This design was run with a modified .lib file in place of the original IHP SG13G2 PDK's. Gate delays, capacitances and power were changed (see the excerpt below), so these are not the results of the original IHP SG13G2. The PDK's .lef, .gds and wire RC files are unchanged.

File: src/rtl/serial_idft_pkg.sv
// Shared types and sample formatting for the serial inverse-DFT synthesizer.
// SERIAL_IDFT_SAT_EN selects saturation; otherwise samples wrap to Y_WIDTH bits.
package serial_idft_pkg;

    typedef enum logic [0:0] {
        IDLE = 1'b0,
        RUN  = 1'b1
    } state_e;

    localparam int SUM_MAX_W = 128;

    function automatic logic signed [SUM_MAX_W-1:0] fmt_sample(
        input logic signed [SUM_MAX_W-1:0] sum,
        input int                          shift,
        input int                          y_width
    );
        logic signed [SUM_MAX_W-1:0] shifted;
        logic signed [SUM_MAX_W-1:0] max_v;
        logic signed [SUM_MAX_W-1:0] min_v;
        shifted = sum >>> shift;
`ifdef SERIAL_IDFT_SAT_EN
        max_v = 128'sd1 <<< (y_width - 1);
        max_v = max_v - 128'sd1;
        min_v = -max_v - 128'sd1;
        if (shifted > max_v) begin
            fmt_sample = max_v;
        end else if (shifted < min_v) begin
            fmt_sample = min_v;
        end else begin
            fmt_sample = shifted;
        end
`else
        // Sign-extend from bit y_width-1 so the caller's truncation is a pure wrap.
        max_v = shifted <<< (SUM_MAX_W - y_width);
        min_v = max_v >>> (SUM_MAX_W - y_width);
        fmt_sample = min_v;
`endif
    endfunction

endpackage

File: src/rtl/idft_cmul_re.sv
// Real part of one complex product re*w_re - im*w_im, scaled and formatted to Y_WIDTH.
module idft_cmul_re
    import serial_idft_pkg::*;
#(
    parameter int W_WIDTH = 16,
    parameter int S_WIDTH = 32,
    parameter int Y_WIDTH = 16,
    parameter int SHIFT   = 14
) (
    input  logic signed [S_WIDTH-1:0] re_i,
    input  logic signed [S_WIDTH-1:0] im_i,
    input  logic signed [W_WIDTH-1:0] w_re_i,
    input  logic signed [W_WIDTH-1:0] w_im_i,
    output logic signed [Y_WIDTH-1:0] y_o
);

    localparam int P_W = W_WIDTH + S_WIDTH;
    localparam int D_W = P_W + 1;

    logic signed [P_W-1:0]       re_ext_s;
    logic signed [P_W-1:0]       im_ext_s;
    logic signed [P_W-1:0]       wr_ext_s;
    logic signed [P_W-1:0]       wi_ext_s;
    logic signed [P_W-1:0]       prod_re_s;
    logic signed [P_W-1:0]       prod_im_s;
    logic signed [D_W-1:0]       diff_s;
    logic signed [SUM_MAX_W-1:0] sum_ext_s;

    // Full-width products, one-bit-wider difference, then shift and format.
    always_comb begin
        re_ext_s  = {{W_WIDTH{re_i[S_WIDTH-1]}}, re_i};
        im_ext_s  = {{W_WIDTH{im_i[S_WIDTH-1]}}, im_i};
        wr_ext_s  = {{S_WIDTH{w_re_i[W_WIDTH-1]}}, w_re_i};
        wi_ext_s  = {{S_WIDTH{w_im_i[W_WIDTH-1]}}, w_im_i};
        prod_re_s = re_ext_s * wr_ext_s;
        prod_im_s = im_ext_s * wi_ext_s;
        diff_s    = {prod_re_s[P_W-1], prod_re_s} - {prod_im_s[P_W-1], prod_im_s};
        sum_ext_s = {{(SUM_MAX_W-D_W){diff_s[D_W-1]}}, diff_s};
        y_o       = Y_WIDTH'(fmt_sample(sum_ext_s, SHIFT, Y_WIDTH));
    end

endmodule

File: src/rtl/serial_idft_coral.sv
// Serial single-bin inverse DFT: latches one complex coefficient per channel and
// streams FRAME_LENGTH real samples. Saturation enabled by SERIAL_IDFT_SAT_EN.
module serial_idft_coral
    import serial_idft_pkg::*;
#(
    parameter int W_WIDTH      = 16,
    parameter int S_WIDTH      = 32,
    parameter int Y_WIDTH      = 16,
    parameter int SHIFT        = 14,
    parameter int FRAME_LENGTH = 3,
    parameter int CHANELS      = 2
) (
    input  logic                                     clk,
    input  logic                                     rstn,
    input  logic                                     valid_i,
    output logic                                     ready_o,
    input  logic signed [CHANELS-1:0][S_WIDTH-1:0]   re,
    input  logic signed [CHANELS-1:0][S_WIDTH-1:0]   im,
    output logic [$clog2(FRAME_LENGTH)-1:0]          counter,
    input  logic signed [W_WIDTH-1:0]                w_re,
    input  logic signed [W_WIDTH-1:0]                w_im,
    output logic signed [CHANELS-1:0][Y_WIDTH-1:0]   y,
    output logic                                     valid_o,
    input  logic                                     ready_i,
    output logic                                     last_o
);

    localparam int CW = $clog2(FRAME_LENGTH);
    localparam logic [CW-1:0] LAST_IDX = CW'(FRAME_LENGTH - 1);

    state_e                              state_q, state_d;
    logic [CW-1:0]                       counter_q, counter_d;
    logic [CHANELS-1:0][S_WIDTH-1:0]     re_q, re_d;
    logic [CHANELS-1:0][S_WIDTH-1:0]     im_q, im_d;
    logic [CHANELS-1:0][Y_WIDTH-1:0]     y_q, y_d;
    logic                                valid_q, valid_d;
    logic                                last_q, last_d;
    logic [CHANELS-1:0][Y_WIDTH-1:0]     ymul_s;
    logic                                load_s;

    for (genvar c = 0; c < CHANELS; c++) begin : g_ch
        idft_cmul_re #(
            .W_WIDTH (W_WIDTH),
            .S_WIDTH (S_WIDTH),
            .Y_WIDTH (Y_WIDTH),
            .SHIFT   (SHIFT)
        ) u_cmul (
            .re_i   (re_q[c]),
            .im_i   (im_q[c]),
            .w_re_i (w_re),
            .w_im_i (w_im),
            .y_o    (ymul_s[c])
        );
    end

    // State, counter, coefficient and output registers with synchronous reset.
    always_ff @(posedge clk) begin
        if (!rstn) begin
            state_q   <= IDLE;
            counter_q <= '0;
            re_q      <= '0;
            im_q      <= '0;
            y_q       <= '0;
            valid_q   <= 1'b0;
            last_q    <= 1'b0;
        end else begin
            state_q   <= state_d;
            counter_q <= counter_d;
            re_q      <= re_d;
            im_q      <= im_d;
            y_q       <= y_d;
            valid_q   <= valid_d;
            last_q    <= last_d;
        end
    end

    // Next-state: accept in IDLE, emit one sample per load in RUN.
    always_comb begin
        state_d   = state_q;
        counter_d = counter_q;
        re_d      = re_q;
        im_d      = im_q;
        y_d       = y_q;
        valid_d   = valid_q;
        last_d    = last_q;
        load_s    = 1'b0;
        case (state_q)
            IDLE: begin
                if (valid_i) begin
                    re_d    = re;
                    im_d    = im;
                    state_d = RUN;
                end else begin
                    state_d = IDLE;
                end
            end
            RUN: begin
                load_s = !valid_q || ready_i;
            end
            default: begin
                state_d = IDLE;
            end
        endcase
        if (load_s) begin
            y_d     = ymul_s;
            valid_d = 1'b1;
            last_d  = (counter_q == LAST_IDX);
            if (counter_q == LAST_IDX) begin
                counter_d = '0;
                state_d   = IDLE;
            end else begin
                counter_d = counter_q + CW'(1);
            end
        end else if (valid_q && ready_i) begin
            valid_d = 1'b0;
        end else begin
            valid_d = valid_q;
        end
    end

    // Outputs: ready_o depends on state only, everything else straight from flops.
    always_comb begin
        ready_o = (state_q == IDLE);
        counter = counter_q;
        y       = y_q;
        valid_o = valid_q;
        last_o  = last_q;
    end

endmodule

File: config.mk
export PLATFORM = ihp-sg13g2
export DESIGN_NAME = serial_idft_coral
export DESIGN_NICKNAME = d
export VERILOG_FILES = /design/src/rtl/serial_idft_pkg.sv /design/src/rtl/idft_cmul_re.sv /design/src/rtl/serial_idft_coral.sv
export SDC_FILE = /design/constraint.sdc
export NUM_CORES = 2
export LEC_CHECK = 0
export ABC_AREA = 1
export BUFFER_PORTS_ARGS = -buffer_cell sg13g2_buf_2
export CAP_MARGIN = 15
export CORE_MARGIN = 20
export CORE_UTILIZATION = 47
export DETAILED_ROUTE_END_ITERATION = 16
export GPL_ROUTABILITY_DRIVEN = 0
export GPL_TIMING_DRIVEN = 0
export LIB_FILES = /design/modified/sg13g2_stdcell_typ_1p20V_25C.lib
export PLACE_DENSITY = 0.71
export SLEW_MARGIN = 20
export SYNTH_ARGS = -nofsm -noshare
export SYNTH_HDL_FRONTEND = slang
export SYNTH_SLANG_ARGS = --single-unit
File: constraint.sdc
create_clock -name clk -period 7.9 [get_ports clk]
set_input_delay 0.79 -clock clk [delete_from_list [all_inputs] [get_ports clk]]
set_output_delay 0.79 -clock clk [all_outputs]
set_load 0.01 [all_outputs]
File: ihp-sg13g2_excerpts/config.mk
# Excerpt of ihp-sg13g2/config.mk
# The design's config.mk overrides what is set with ?=.
export DONT_USE_CELLS += \
sg13g2_lgcp_1 \
sg13g2_sighold \
sg13g2_slgcp_1 \
sg13g2_dfrbp_2
export IO_PLACER_V ?= Metal2
export IO_PLACER_H ?= Metal3
export CORE_MARGIN ?= 17.5
export PLACE_DENSITY ?= 0.65
export MIN_ROUTING_LAYER    ?= Metal2
export MAX_ROUTING_LAYER    ?= Metal5
File: ihp-sg13g2_excerpts/tech.lef
# Excerpt of ihp-sg13g2/lef/sg13g2_tech.lef
LAYER Metal1
  TYPE ROUTING ;
  DIRECTION HORIZONTAL ;
  PITCH 0.42 ;
  WIDTH 0.16 ;
END Metal1
LAYER Metal2
  TYPE ROUTING ;
  DIRECTION VERTICAL ;
  PITCH 0.48 ;
  WIDTH 0.20 ;
END Metal2
LAYER Metal3
  TYPE ROUTING ;
  DIRECTION HORIZONTAL ;
  PITCH 0.42 ;
  WIDTH 0.20 ;
END Metal3
LAYER Metal4
  TYPE ROUTING ;
  DIRECTION VERTICAL ;
  PITCH 0.48 ;
  WIDTH 0.20 ;
END Metal4
LAYER Metal5
  TYPE ROUTING ;
  DIRECTION HORIZONTAL ;
  PITCH 0.42 ;
  WIDTH 0.20 ;
END Metal5
# Excerpt of ihp-sg13g2/lef/sg13g2_stdcell.lef
SITE CoreSite
  CLASS CORE ;
  SIZE 0.48 BY 3.78 ;
END CoreSite
File: ihp-sg13g2_excerpts/setRC.tcl
# Excerpt of ihp-sg13g2/setRC.tcl
# Resistance in kohm and capacitance in pF, per um of wire. Final timing uses extracted values instead.
set_layer_rc -layer Metal2 -resistance 2.53519E-03 -capacitance 1.69121E-04
set_layer_rc -layer Metal3 -resistance 1.54329E-03 -capacitance 1.82832E-04
set_layer_rc -layer Metal4 -resistance 6.31424E-04 -capacitance 1.66454E-04
set_layer_rc -layer Metal5 -resistance 6.84051E-04 -capacitance 8.57431E-05
set_wire_rc -signal -resistance 2.07259E-03 -capacitance 1.73072E-04
set_wire_rc -clock -resistance 2.48603E-03 -capacitance 1.44812E-04
File: ihp-sg13g2_excerpts/modified/cells.lib
/* modified .lib (not the original values) */
/* An excerpt, not the whole library; the values are the modified ones that the flow read. Cells:
   for some kinds of gate, the type with the most total area after synthesis. Some cells of the
   worst setup path after layout are included. Some of that path's arcs have their delay table, with
   only the index points near the path's slews and loads. Further tables are examples, with their
   first few index points only. Everything else is left out. */
/* /design/modified/sg13g2_stdcell_typ_1p20V_25C.lib (modified) */
library (sg13g2_stdcell_typ_1p20V_25C) {
  delay_model : table_lookup;
  capacitive_load_unit (1,pf);
  leakage_power_unit : "1pW";
  time_unit : "1ns";
  voltage_unit : "1V";
  nom_voltage : 1.2;
  power_lut_template (POWER_7x7ds1) {
    variable_1 : input_transition_time;
    variable_2 : total_output_net_capacitance;
  }
  lu_table_template (TIMING_DELAY_7x7ds1) {
    variable_1 : input_net_transition;
    variable_2 : total_output_net_capacitance;
  }
  cell (sg13g2_a21oi_1) {
    area : 9.072;
    cell_leakage_power : 184.308;
    pin (Y) {
      direction : "output";
      function : "!((A1*A2)+B1)";
      timing () {
        related_pin : "A1";
        timing_sense : negative_unate;
        timing_type : combinational;
        cell_rise (TIMING_DELAY_7x7ds1) {
          index_1 ("0.0186, 0.0966");
          index_2 ("0.001, 0.0234, 0.039");
          values ( \
            "0.0666125, 0.253758, 0.381605", \
            "0.10316, 0.29985, 0.428299" \
          );
        }
      }
    }
    pin (A1) {
      direction : "input";
      capacitance : 0.00373726;
    }
    pin (A2) {
      direction : "input";
      capacitance : 0.00378137;
    }
    pin (B1) {
      direction : "input";
      capacitance : 0.00356908;
    }
  }
  cell (sg13g2_and2_1) {
    area : 9.072;
    cell_leakage_power : 214.672;
    pin (X) {
      direction : "output";
      function : "(A*B)";
      timing () {
        related_pin : "A";
        timing_sense : positive_unate;
        timing_type : combinational;
        cell_rise (TIMING_DELAY_7x7ds1) {
          index_1 ("0.0186, 0.0966");
          index_2 ("0.001, 0.0234, 0.039");
          values ( \
            "0.0908276, 0.185062, 0.244935", \
            "0.134927, 0.230496, 0.290265" \
          );
        }
      }
    }
    pin (A) {
      direction : "input";
      capacitance : 0.00279682;
    }
    pin (B) {
      direction : "input";
      capacitance : 0.00278973;
    }
  }
  cell (sg13g2_buf_2) {
    area : 9.072;
    pin (X) {
      direction : "output";
      function : "A";
      timing () {
        related_pin : "A";
        timing_sense : positive_unate;
        timing_type : combinational;
        cell_rise (TIMING_DELAY_7x7ds1) {
          index_1 ("0.0186, 0.0966");
          index_2 ("0.078, 0.1296");
          values ( \
            "0.190363, 0.270948", \
            "0.233453, 0.313982" \
          );
        }
      }
    }
    pin (A) {
      direction : "input";
      capacitance : 0.0031955;
    }
  }
  cell (sg13g2_buf_8) {
    area : 23.5872;
    cell_leakage_power : 1011.33;
    pin (X) {
      direction : "output";
      function : "A";
    }
    pin (A) {
      direction : "input";
      capacitance : 0.0104503;
    }
  }
  cell (sg13g2_dfrbpq_1) {
    area : 48.9888;
    cell_leakage_power : 714.722;
    pin (Q) {
      direction : "output";
      function : "IQ";
      timing () {
        related_pin : "CLK";
        timing_sense : non_unate;
        timing_type : rising_edge;
        cell_rise (TIMING_DELAY_7x7ds1) {
          index_1 ("0.0186, 0.0966, 0.174");
          index_2 ("0.001, 0.0234, 0.039");
          values ( \
            "0.17038, 0.241496, 0.28871", \
            "0.211332, 0.283075, 0.330416", \
            "0.239312, 0.310923, 0.358251" \
          );
        }
      }
    }
    pin (CLK) {
      direction : "input";
      capacitance : 0.00268659;
    }
    pin (D) {
      direction : "input";
      capacitance : 0.00137703;
    }
    pin (RESET_B) {
      direction : "input";
      capacitance : 0.00493406;
    }
    ff (IQ,IQN) {
      clear : "RESET_B'";
      clocked_on : "CLK";
      next_state : "D";
    }
  }
  cell (sg13g2_inv_1) {
    area : 5.4432;
    cell_leakage_power : 100.175;
    pin (Y) {
      direction : "output";
      function : "!(A)";
    }
    pin (A) {
      direction : "input";
      capacitance : 0.0028101;
    }
  }
  cell (sg13g2_inv_16) {
    area : 34.4736;
    pin (Y) {
      direction : "output";
      function : "!(A)";
      timing () {
        related_pin : "A";
        timing_sense : negative_unate;
        timing_type : combinational;
        cell_rise (TIMING_DELAY_7x7ds1) {
          index_1 ("0.0186, 0.0966");
          index_2 ("0.001, 0.3744");
          values ( \
            "0.0161607, 0.0751386", \
            "0.0283744, 0.110977" \
          );
        }
      }
    }
    pin (A) {
      direction : "input";
      capacitance : 0.0426698;
    }
  }
  cell (sg13g2_nand2_1) {
    area : 7.2576;
    cell_leakage_power : 150.304;
    pin (Y) {
      direction : "output";
      function : "!(A*B)";
      timing () {
        related_pin : "A";
        timing_sense : negative_unate;
        timing_type : combinational;
        cell_fall (TIMING_DELAY_7x7ds1) {
          index_1 ("0.0966, 0.174");
          index_2 ("0.001, 0.0234, 0.039");
          values ( \
            "0.0772796, 0.241775, 0.336058", \
            "0.0960281, 0.293749, 0.394477" \
          );
        }
      }
      internal_power () {
        related_pin : "B";
        rise_power (POWER_7x7ds1) {
          index_1 ("0.0186, 0.0966, 0.174");
          index_2 ("0.001, 0.0234, 0.039");
          values ( \
            "0.00235932, 0.00253777, 0.00250792", \
            "0.00217481, 0.00237313, 0.00237941", \
            "0.00231552, 0.00229854, 0.00234342" \
          );
        }
      }
    }
    pin (A) {
      direction : "input";
      capacitance : 0.00239532;
    }
    pin (B) {
      direction : "input";
      capacitance : 0.00247184;
    }
  }
  cell (sg13g2_nor2_1) {
    area : 7.2576;
    cell_leakage_power : 223.893;
    pin (Y) {
      direction : "output";
      function : "!(A+B)";
      internal_power () {
        related_pin : "B";
        rise_power (POWER_7x7ds1) {
          index_1 ("0.0186, 0.0966, 0.174");
          index_2 ("0.001, 0.0234");
          values ( \
            "0.00266232, 0.00316028", \
            "0.00256289, 0.00285839", \
            "0.00274655, 0.00283202" \
          );
        }
      }
    }
    pin (A) {
      direction : "input";
      capacitance : 0.00273661;
    }
    pin (B) {
      direction : "input";
      capacitance : 0.00262715;
    }
  }
  cell (sg13g2_nor2_2) {
    area : 10.8864;
    pin (Y) {
      direction : "output";
      function : "!(A+B)";
      timing () {
        related_pin : "B";
        timing_sense : negative_unate;
        timing_type : combinational;
        cell_fall (TIMING_DELAY_7x7ds1) {
          index_1 ("0.0966, 0.174, 0.3294");
          index_2 ("0.001, 0.0234");
          values ( \
            "0.0401786, 0.0905318", \
            "0.0505251, 0.117379", \
            "0.0630011, 0.156368" \
          );
        }
      }
    }
    pin (A) {
      direction : "input";
      capacitance : 0.00522299;
    }
    pin (B) {
      direction : "input";
      capacitance : 0.00504389;
    }
  }
  cell (sg13g2_o21ai_1) {
    area : 9.072;
    cell_leakage_power : 288.739;
    pin (Y) {
      direction : "output";
      function : "!((A1+A2)*B1)";
      timing () {
        related_pin : "A1";
        timing_sense : negative_unate;
        timing_type : combinational;
        cell_rise (TIMING_DELAY_7x7ds1) {
          index_1 ("0.0186, 0.0966");
          index_2 ("0.001, 0.0234, 0.039");
          values ( \
            "0.0621626, 0.207973, 0.307815", \
            "0.0886739, 0.23811, 0.338215" \
          );
        }
      }
    }
    pin (A1) {
      direction : "input";
      capacitance : 0.0043493;
    }
    pin (A2) {
      direction : "input";
      capacitance : 0.00430937;
    }
    pin (B1) {
      direction : "input";
      capacitance : 0.00414042;
    }
  }
  cell (sg13g2_or2_1) {
    area : 9.072;
    cell_leakage_power : 238.982;
    pin (X) {
      direction : "output";
      function : "(A+B)";
      timing () {
        related_pin : "A";
        timing_sense : positive_unate;
        timing_type : combinational;
        cell_rise (TIMING_DELAY_7x7ds1) {
          index_1 ("0.0186, 0.0966");
          index_2 ("0.001, 0.0234");
          values ( \
            "0.0620034, 0.134575", \
            "0.102883, 0.176031" \
          );
        }
      }
    }
    pin (A) {
      direction : "input";
      capacitance : 0.00291312;
    }
    pin (B) {
      direction : "input";
      capacitance : 0.0027106;
    }
  }
  cell (sg13g2_tiehi) {
    area : 7.2576;
    cell_leakage_power : 150.972;
    pin (L_HI) {
      direction : "output";
      function : "1";
    }
  }
  cell (sg13g2_xnor2_1) {
    area : 14.5152;
    cell_leakage_power : 368.11;
    pin (Y) {
      direction : "output";
      function : "!(A^B)";
      timing () {
        related_pin : "B";
        timing_sense : non_unate;
        timing_type : combinational;
        cell_rise (TIMING_DELAY_7x7ds1) {
          index_1 ("0.0186, 0.0966, 0.174");
          index_2 ("0.001, 0.0234");
          values ( \
            "0.0466686, 0.178408", \
            "0.0746847, 0.214061", \
            "0.0922552, 0.247992" \
          );
        }
      }
      internal_power () {
        related_pin : "B";
        rise_power (POWER_7x7ds1) {
          index_1 ("0.0186, 0.0966");
          index_2 ("0.001, 0.0234, 0.039");
          values ( \
            "0.0107388, 0.0106942, 0.0104505", \
            "0.0102836, 0.0104964, 0.0104447" \
          );
        }
      }
    }
    pin (A) {
      direction : "input";
      capacitance : 0.00612775;
    }
    pin (B) {
      direction : "input";
      capacitance : 0.00554626;
    }
  }
}
The following results are with the modified .lib, not the original.
### Word level (Yosys, flattened, before mapping)

Index checks and enable logic that the tools add are counted.

* reductions and logical operators: 5
* equality and inequality tests: 1
* bitwise logic cells: 1
* $add $sub $neg: 3
* muxes and demuxes: 8
* multipliers: 4

Operator list (count)
* 32-bit by 16-bit multiplier with 30-bit output: 4
* 30-bit subtractor: 2
* 1-bit two-way mux: 7
* 2-bit by 1-bit adder with 2-bit output (second input constant): 1
* 2-bit equality test (second input constant): 1
* 2-bit two-way mux: 1
* 2-bit AND reduction: 1
* 2-bit nonzero test: 1
* 1-bit logical AND: 1
* 1-bit logical NOT: 1
* 1-bit logical OR: 1
* 1-bit inverter: 1

* word-level logic and storage cells: 32
* output and inout port bits: 37
* register bits: 165
* input bits: 164

### Depth between registers and ports, before layout

* depth in word-level cells: 4
* depth in mapped cells: 60
* mapped depth without buffers: 58

### Hierarchy

From an unflattened synthesis, not the netlist that was laid out.

* cell total of the unflattened synthesis: 9381
* area total of the unflattened synthesis: 104006.8 um^2

By module, submodules not included
* idft_cmul_re: cells each 4326, instances 2, sequential area each 0.0 um^2, area an instance 44447.3 um^2
* serial_idft_coral: cells each 729, instances 1, sequential area each 8083.2 um^2, area an instance 15112.1 um^2

### Worst setup path before layout

Ideal clock, no wire load.

* kind: input port to flip-flop
* start point: input w_im[0]
* end point: register y_q, in the netlist y[31]
* slack: 3.204 ns
* library setup time: 0.129 ns
* cell stages on the path: 39
* path buffers: 7
* data arrival time: 4.566 ns
* required time: 7.771 ns
* cell sequence: buf_16 inv_16 buf_16 buf_16 buf_16 buf_16 buf_8 nor2_1 xnor2_1 xor2_1 xnor2_1 xnor2_1 xnor2_1 xor2_1 xnor2_1 xnor2_1 xnor2_1 xnor2_1 [... 3 more ...] xnor2_1 xor2_1 nor2_2 nand2b_2 buf_2 nor2_1 nor2b_2 nor2b_2 nor3_2 nor2b_2 nor3_2 nor2b_2 nor2b_2 nor2b_2 nor2b_2 nor3_2 nor3_2 nor2b_2

* word-level cells in the longest chain between the ends: 2

RTL lines
* from (decl): line serial_idft_coral.sv:21 `input logic signed [W_WIDTH-1:0] w_im,`
* 32-bit by 16-bit multiplier with 30-bit output: line idft_cmul_re.sv:36 `prod_im_s = im_ext_s * wi_ext_s;`
* 30-bit subtractor: line idft_cmul_re.sv:37 `diff_s = {prod_re_s[P_W-1], prod_re_s} - {prod_im_s[P_W-1], prod_im_s};`
* to (signal assigned): line serial_idft_coral.sv:71 `y_q <= y_d;`
* to (decl): line serial_idft_coral.sv:35 `logic [CHANELS-1:0][Y_WIDTH-1:0] y_q, y_d;`

No other way between the ends.
A chain may end at the register's enable or synchronous reset.

### Worst setup path in the final report

* start point: input w_im[0]
* end point: register y_q, in the netlist y[15]

Same word-level chain as after synthesis.

### The excerpt's cells in the synthesized netlist

Cells by type
* xnor2_1: count 1914, total area 27782.1 um^2
* nor2_1: count 1512, total area 10973.5 um^2
* nand2_1: count 1448, total area 10509.0 um^2
* o21ai_1: count 1117, total area 10133.4 um^2
* dfrbpq_1: count 157, total area 7691.2 um^2
* inv_1: count 779, total area 4240.3 um^2
* buf_8: count 97, total area 2288.0 um^2
* a21oi_1: count 204, total area 1850.7 um^2
* nor2_2: count 111, total area 1208.4 um^2
* buf_2: count 77, total area 698.5 um^2
* and2_1: count 62, total area 562.5 um^2
* or2_1: count 34, total area 308.4 um^2
* inv_16: count 2, total area 68.9 um^2
* tiehi: count 1, total area 7.3 um^2
* other types (20): count 1799, total area 22805.2 um^2
* all cells: count 9314, total area 101127.4 um^2

### Cell delays on the worst setup path of the routed design

Loads are pin plus wire capacitance. Wire resistance can move a delay away from a plain table lookup.

* kind: input port to flip-flop
* input arrival: 0.7900 ns

Arc by arc
* buf_16: pins A->X, edge in and out fall->fall, wire delay to the input 0.0003 ns, input slew 0.0006 ns, fanout 7, load 0.1168 pF, arc delay 0.0818 ns
* inv_16: pins A->Y, edge in and out fall->rise, wire delay to the input 0.0034 ns, input slew 0.0414 ns, fanout 6, load 0.0911 pF, arc delay 0.0317 ns
* buf_16: pins A->X, edge in and out rise->rise, wire delay to the input 0.0094 ns, input slew 0.0345 ns, fanout 3, load 0.0204 pF, arc delay 0.0756 ns
* buf_1: pins A->X, edge in and out rise->rise, wire delay to the input 0.0003 ns, input slew 0.0221 ns, fanout 8, load 0.0690 pF, arc delay 0.2720 ns
* buf_16: pins A->X, edge in and out rise->rise, wire delay to the input 0.0016 ns, input slew 0.3185 ns, fanout 3, load 0.0100 pF, arc delay 0.1714 ns
* buf_1: pins A->X, edge in and out rise->rise, wire delay to the input 0.0000 ns, input slew 0.0351 ns, fanout 8, load 0.0714 pF, arc delay 0.2865 ns
* buf_16: pins A->X, edge in and out rise->rise, wire delay to the input 0.0004 ns, input slew 0.3294 ns, fanout 3, load 0.0232 pF, arc delay 0.1774 ns
* buf_2: pins A->X, edge in and out rise->rise, wire delay to the input 0.0004 ns, input slew 0.0388 ns, fanout 8, load 0.0786 pF, arc delay 0.2011 ns
* buf_16: pins A->X, edge in and out rise->rise, wire delay to the input 0.0008 ns, input slew 0.1858 ns, fanout 3, load 0.0225 pF, arc delay 0.1402 ns
* buf_1: pins A->X, edge in and out rise->rise, wire delay to the input 0.0003 ns, input slew 0.0311 ns, fanout 8, load 0.0707 pF, arc delay 0.2803 ns
* buf_8: pins A->X, edge in and out rise->rise, wire delay to the input 0.0044 ns, input slew 0.3266 ns, fanout 3, load 0.0145 pF, arc delay 0.1781 ns
* buf_2: pins A->X, edge in and out rise->rise, wire delay to the input 0.0001 ns, input slew 0.0398 ns, fanout 8, load 0.0805 pF, arc delay 0.2042 ns
* [... 20 more ...]
* xnor2_1: pins B->Y, edge in and out rise->rise, wire delay to the input 0.0002 ns, input slew 0.1526 ns, fanout 2, load 0.0115 pF, arc delay 0.1580 ns
* xor2_1: pins B->X, edge in and out rise->rise, wire delay to the input 0.0001 ns, input slew 0.1343 ns, fanout 2, load 0.0101 pF, arc delay 0.1679 ns
* xnor2_1: pins A->Y, edge in and out rise->rise, wire delay to the input 0.0001 ns, input slew 0.1129 ns, fanout 2, load 0.0134 pF, arc delay 0.1609 ns
* xor2_1: pins A->X, edge in and out rise->rise, wire delay to the input 0.0001 ns, input slew 0.1444 ns, fanout 1, load 0.0149 pF, arc delay 0.2045 ns
* buf_8: pins A->X, edge in and out rise->rise, wire delay to the input 0.0002 ns, input slew 0.1512 ns, fanout 2, load 0.0451 pF, arc delay 0.1435 ns
* xor2_1: pins A->X, edge in and out rise->rise, wire delay to the input 0.0033 ns, input slew 0.0450 ns, fanout 2, load 0.0067 pF, arc delay 0.1172 ns
* nand2_1: pins A->Y, edge in and out rise->fall, wire delay to the input 0.0000 ns, input slew 0.1012 ns, fanout 1, load 0.0081 pF, arc delay 0.1314 ns
* nor2_2: pins A->Y, edge in and out fall->rise, wire delay to the input 0.0001 ns, input slew 0.1004 ns, fanout 3, load 0.0216 pF, arc delay 0.1373 ns
* nor2_2: pins B->Y, edge in and out rise->fall, wire delay to the input 0.0002 ns, input slew 0.1129 ns, fanout 1, load 0.0085 pF, arc delay 0.0604 ns
* nor2_2: pins B->Y, edge in and out fall->rise, wire delay to the input 0.0001 ns, input slew 0.0416 ns, fanout 1, load 0.0069 pF, arc delay 0.0584 ns
* nor3_2: pins C->Y, edge in and out rise->fall, wire delay to the input 0.0001 ns, input slew 0.0740 ns, fanout 1, load 0.0074 pF, arc delay 0.0489 ns
* nor2_2: pins B->Y, edge in and out fall->rise, wire delay to the input 0.0001 ns, input slew 0.0676 ns, fanout 1, load 0.0017 pF, arc delay 0.0482 ns

* data arrival time: 7.8445 ns
* required time: 8.1828 ns
* slack: 0.3383 ns

The following results are with the modified .lib, not the original.
==> metrics.txt <==
Clock Sinks=157; Chip Width=504 um; Pre-antenna DRT Iters=5; Post-DP HPWL=249000 um; DR top layer=Metal5; Slew @ Worst Pin=0.695 ns; Filler cells=13300; violated checks=fanout limit; area of placed instances=106000 sq um; DRC=0; post-DR wirelength/cell=28.5 um; Data arrival, critical path=7.84 ns; DR vias=59300; Max-Cap Viols=0; max-fanout violation count=1; Layout Nets=10100; Tmin final=7.56 ns; Inst Count DP=9924; dominant cells by area after synthesis=xnor2_1 (27%), xor2_1 (12%), nor2_1 (11%); setup ws final=0.338 ns; relative slew slack=72.3%; Final setup violation count=0; Area Overhead vs Synth=6.97%; Port Buffers=168; CTS Buf Count=49; initial antenna violation count=1; YS warnings=1; Metal2 WL=135000 um; CP max-delay cell=buf_1; Final ANT Viol Nets=0; overall routing resource usage=14.2%; Crit Path Class=input port to flip-flop; CP max FO=8; Seq/Total Area, Yosys=7.61%; Metal4 routed WL=27600 um; via-per-instance ratio=5.94; largest net degree at the start of global routing=17; # IOs=201; Reg clk slew, reported paths=0.02 ns; final period utilization=95.7%; #FFs+latches synth=157; dpl ws=-0.828 ns; hold crit path type=flip-flop to flip-flop; Yosys top cell area share=27.5%; Total Wirelength=285000 um; # rows=122; clock latency on the worst-skew pair=0.42 ns; Core Region=214000 sq um; DR WL Metal3=120000 um; H-tree levels=5; Starting Density=47.3%; die height=504 um; Avg Inst Size Synth=10.9 sq um; Cell Area, Synth=101000 sq um; RSZ-0062 raised after global routing=false; count of unique library cells instantiated by Yosys=34; share of layout cells above drive strength 1=8.20%; tap cell count=0; clock skew=0.0495 ns; root cell of the clock tree=buf_16; Max Freq=132 MHz; Worst EP required=8.18 ns; Final Util=50.6%; Clock Tree Buf Depth=3; die footprint=254000 sq um; CP max stage delay=0.29 ns; count of pins over their slew limit=0; initial drt markers=4319; CTS tree=built; Synth Instances=9314; Critical Path Start Type=input port; Hold Violations, Final=0; Remaining Overflow, GRT=0; status=finished, violations left; area leader, netlist=xnor2_1; first-pass GRT wire length=409000 um; nature of the critical path endpoint=flip-flop; number of global-route vias before repair=54400; post-route cell area=108000 sq um; Final Non-Filler Cells=9980
[final timing paths]
check                           endpoint  depth (start not counted)  startpoint  slack (ns)
worst max-delay path               y[15]                         44     w_im[0]        0.34
worst min-delay path             state_q                          2     state_q        0.35
worst max register to register     y[30]                         43    im_q[36]        2.12
worst min register to register   state_q                          2     state_q        0.35
[logic make-up (layout without fill, tap and decap cells)]
family	count (synthesis)	count (layout)	synth area share, %
other	1	158	0.00718
flip-flops	157	157	7.61
buffers and inverters	1239	1748	11.2
XOR/XNOR	2717	2717	39.0
AO/OA/AOI/OAI	1386	1386	12.7
AND/OR/NAND/NOR	3814	3814	29.6
[cell usage in the layout (no fill, tap or decap), types with 62 or more instances in the layout]
master,synthesis,routed
a21oi_1,204,204
and2_1,62,62
buf_1,105,387
buf_16,30,79
buf_2,77,249
buf_4,92,93
buf_8,97,99
dfrbpq_1,157,157
inv_1,779,782
nand2_1,1448,1448
nand2b_1,168,168
nor2_1,1512,1512
nor2_2,111,111
nor2b_1,285,285
nor3_1,67,67
o21ai_1,1117,1117
tiehi,1,157
xnor2_1,1914,1914
xor2_1,803,803
[layout make-up]
cell class	count	area (sq um)	area share, %
tie cells	157	1140	1.05
repair buffers	457	3670	3.39
plain buffers	401	6440	5.96
diodes	1	5.44	0.00503
inverters	838	4850	4.48
clock inverters	3	16.3	0.0151
clock buffers	49	2220	2.05
flip-flops and latches	157	7690	7.11
multi-input cells	7917	82100	75.9
[per-stage QoR]
stage | setup TNS [ns] | hold WS [ns]
floorplan | 0 | 0.324
global placement | 0 | 0.331
detailed placement | -7.96 | 0.341
CTS | 0 | 0.348
global route | 0 | 0.265
finish | 0 | 0.351
[flip-flops by register name, indices dropped and copies added, names as in the netlist]
name     count
y           32
state_q      1
valid_o      1
counter      2
im_q        60
re_q        60
last_o       1
[cells in the mapped netlist]
cell,instances
xnor2_1,1914
and2_1,62
a21oi_1,204
a22oi_1,1
buf_1,105
buf_8,97
a21oi_2,5
inv_1,779
nand2_1,1448
xor2_1,803
nor2b_1,285
nand2_2,57
inv_2,31
nand2b_1,168
nor3_1,67
inv_4,22
o21ai_1,1117
inv_8,4
or3_1,1
nor2_1,1512
nor3_2,23
buf_4,92
and3_1,2
a21o_1,59
nand2b_2,7
dfrbpq_1,157
nor4_1,1
nor2b_2,36
inv_16,2
nor2_2,111
buf_2,77
or2_1,34
tiehi,1
buf_16,30
[critical path, delay by kind of cell]
kind	cells	cell delay [ns]
xor+xnor	16	2.61
buf+inv	21	3.81
simple gates	7	0.61
[repair_timing]
item	CTS	global route
resized for setup	2	2
endpoints found under the setup margin	11	9
hold buffers	0	0
setup buffers	2	1
pin swaps	2	1
[routing by layer]
| metal | GRT usage, % | up-vias |
|---|---|---|
| Metal4 | 2.22 | 82 |
| Metal1 | - | 29800 |
| Metal3 | 22.0 | 2611 |
| Metal2 | 33.2 | 26900 |
| Metal5 | 0.319 | - |
Power is left out: the tool's default activity adds up to more than one toggle a clock period on the data nets, which glitch-free logic cannot reach.
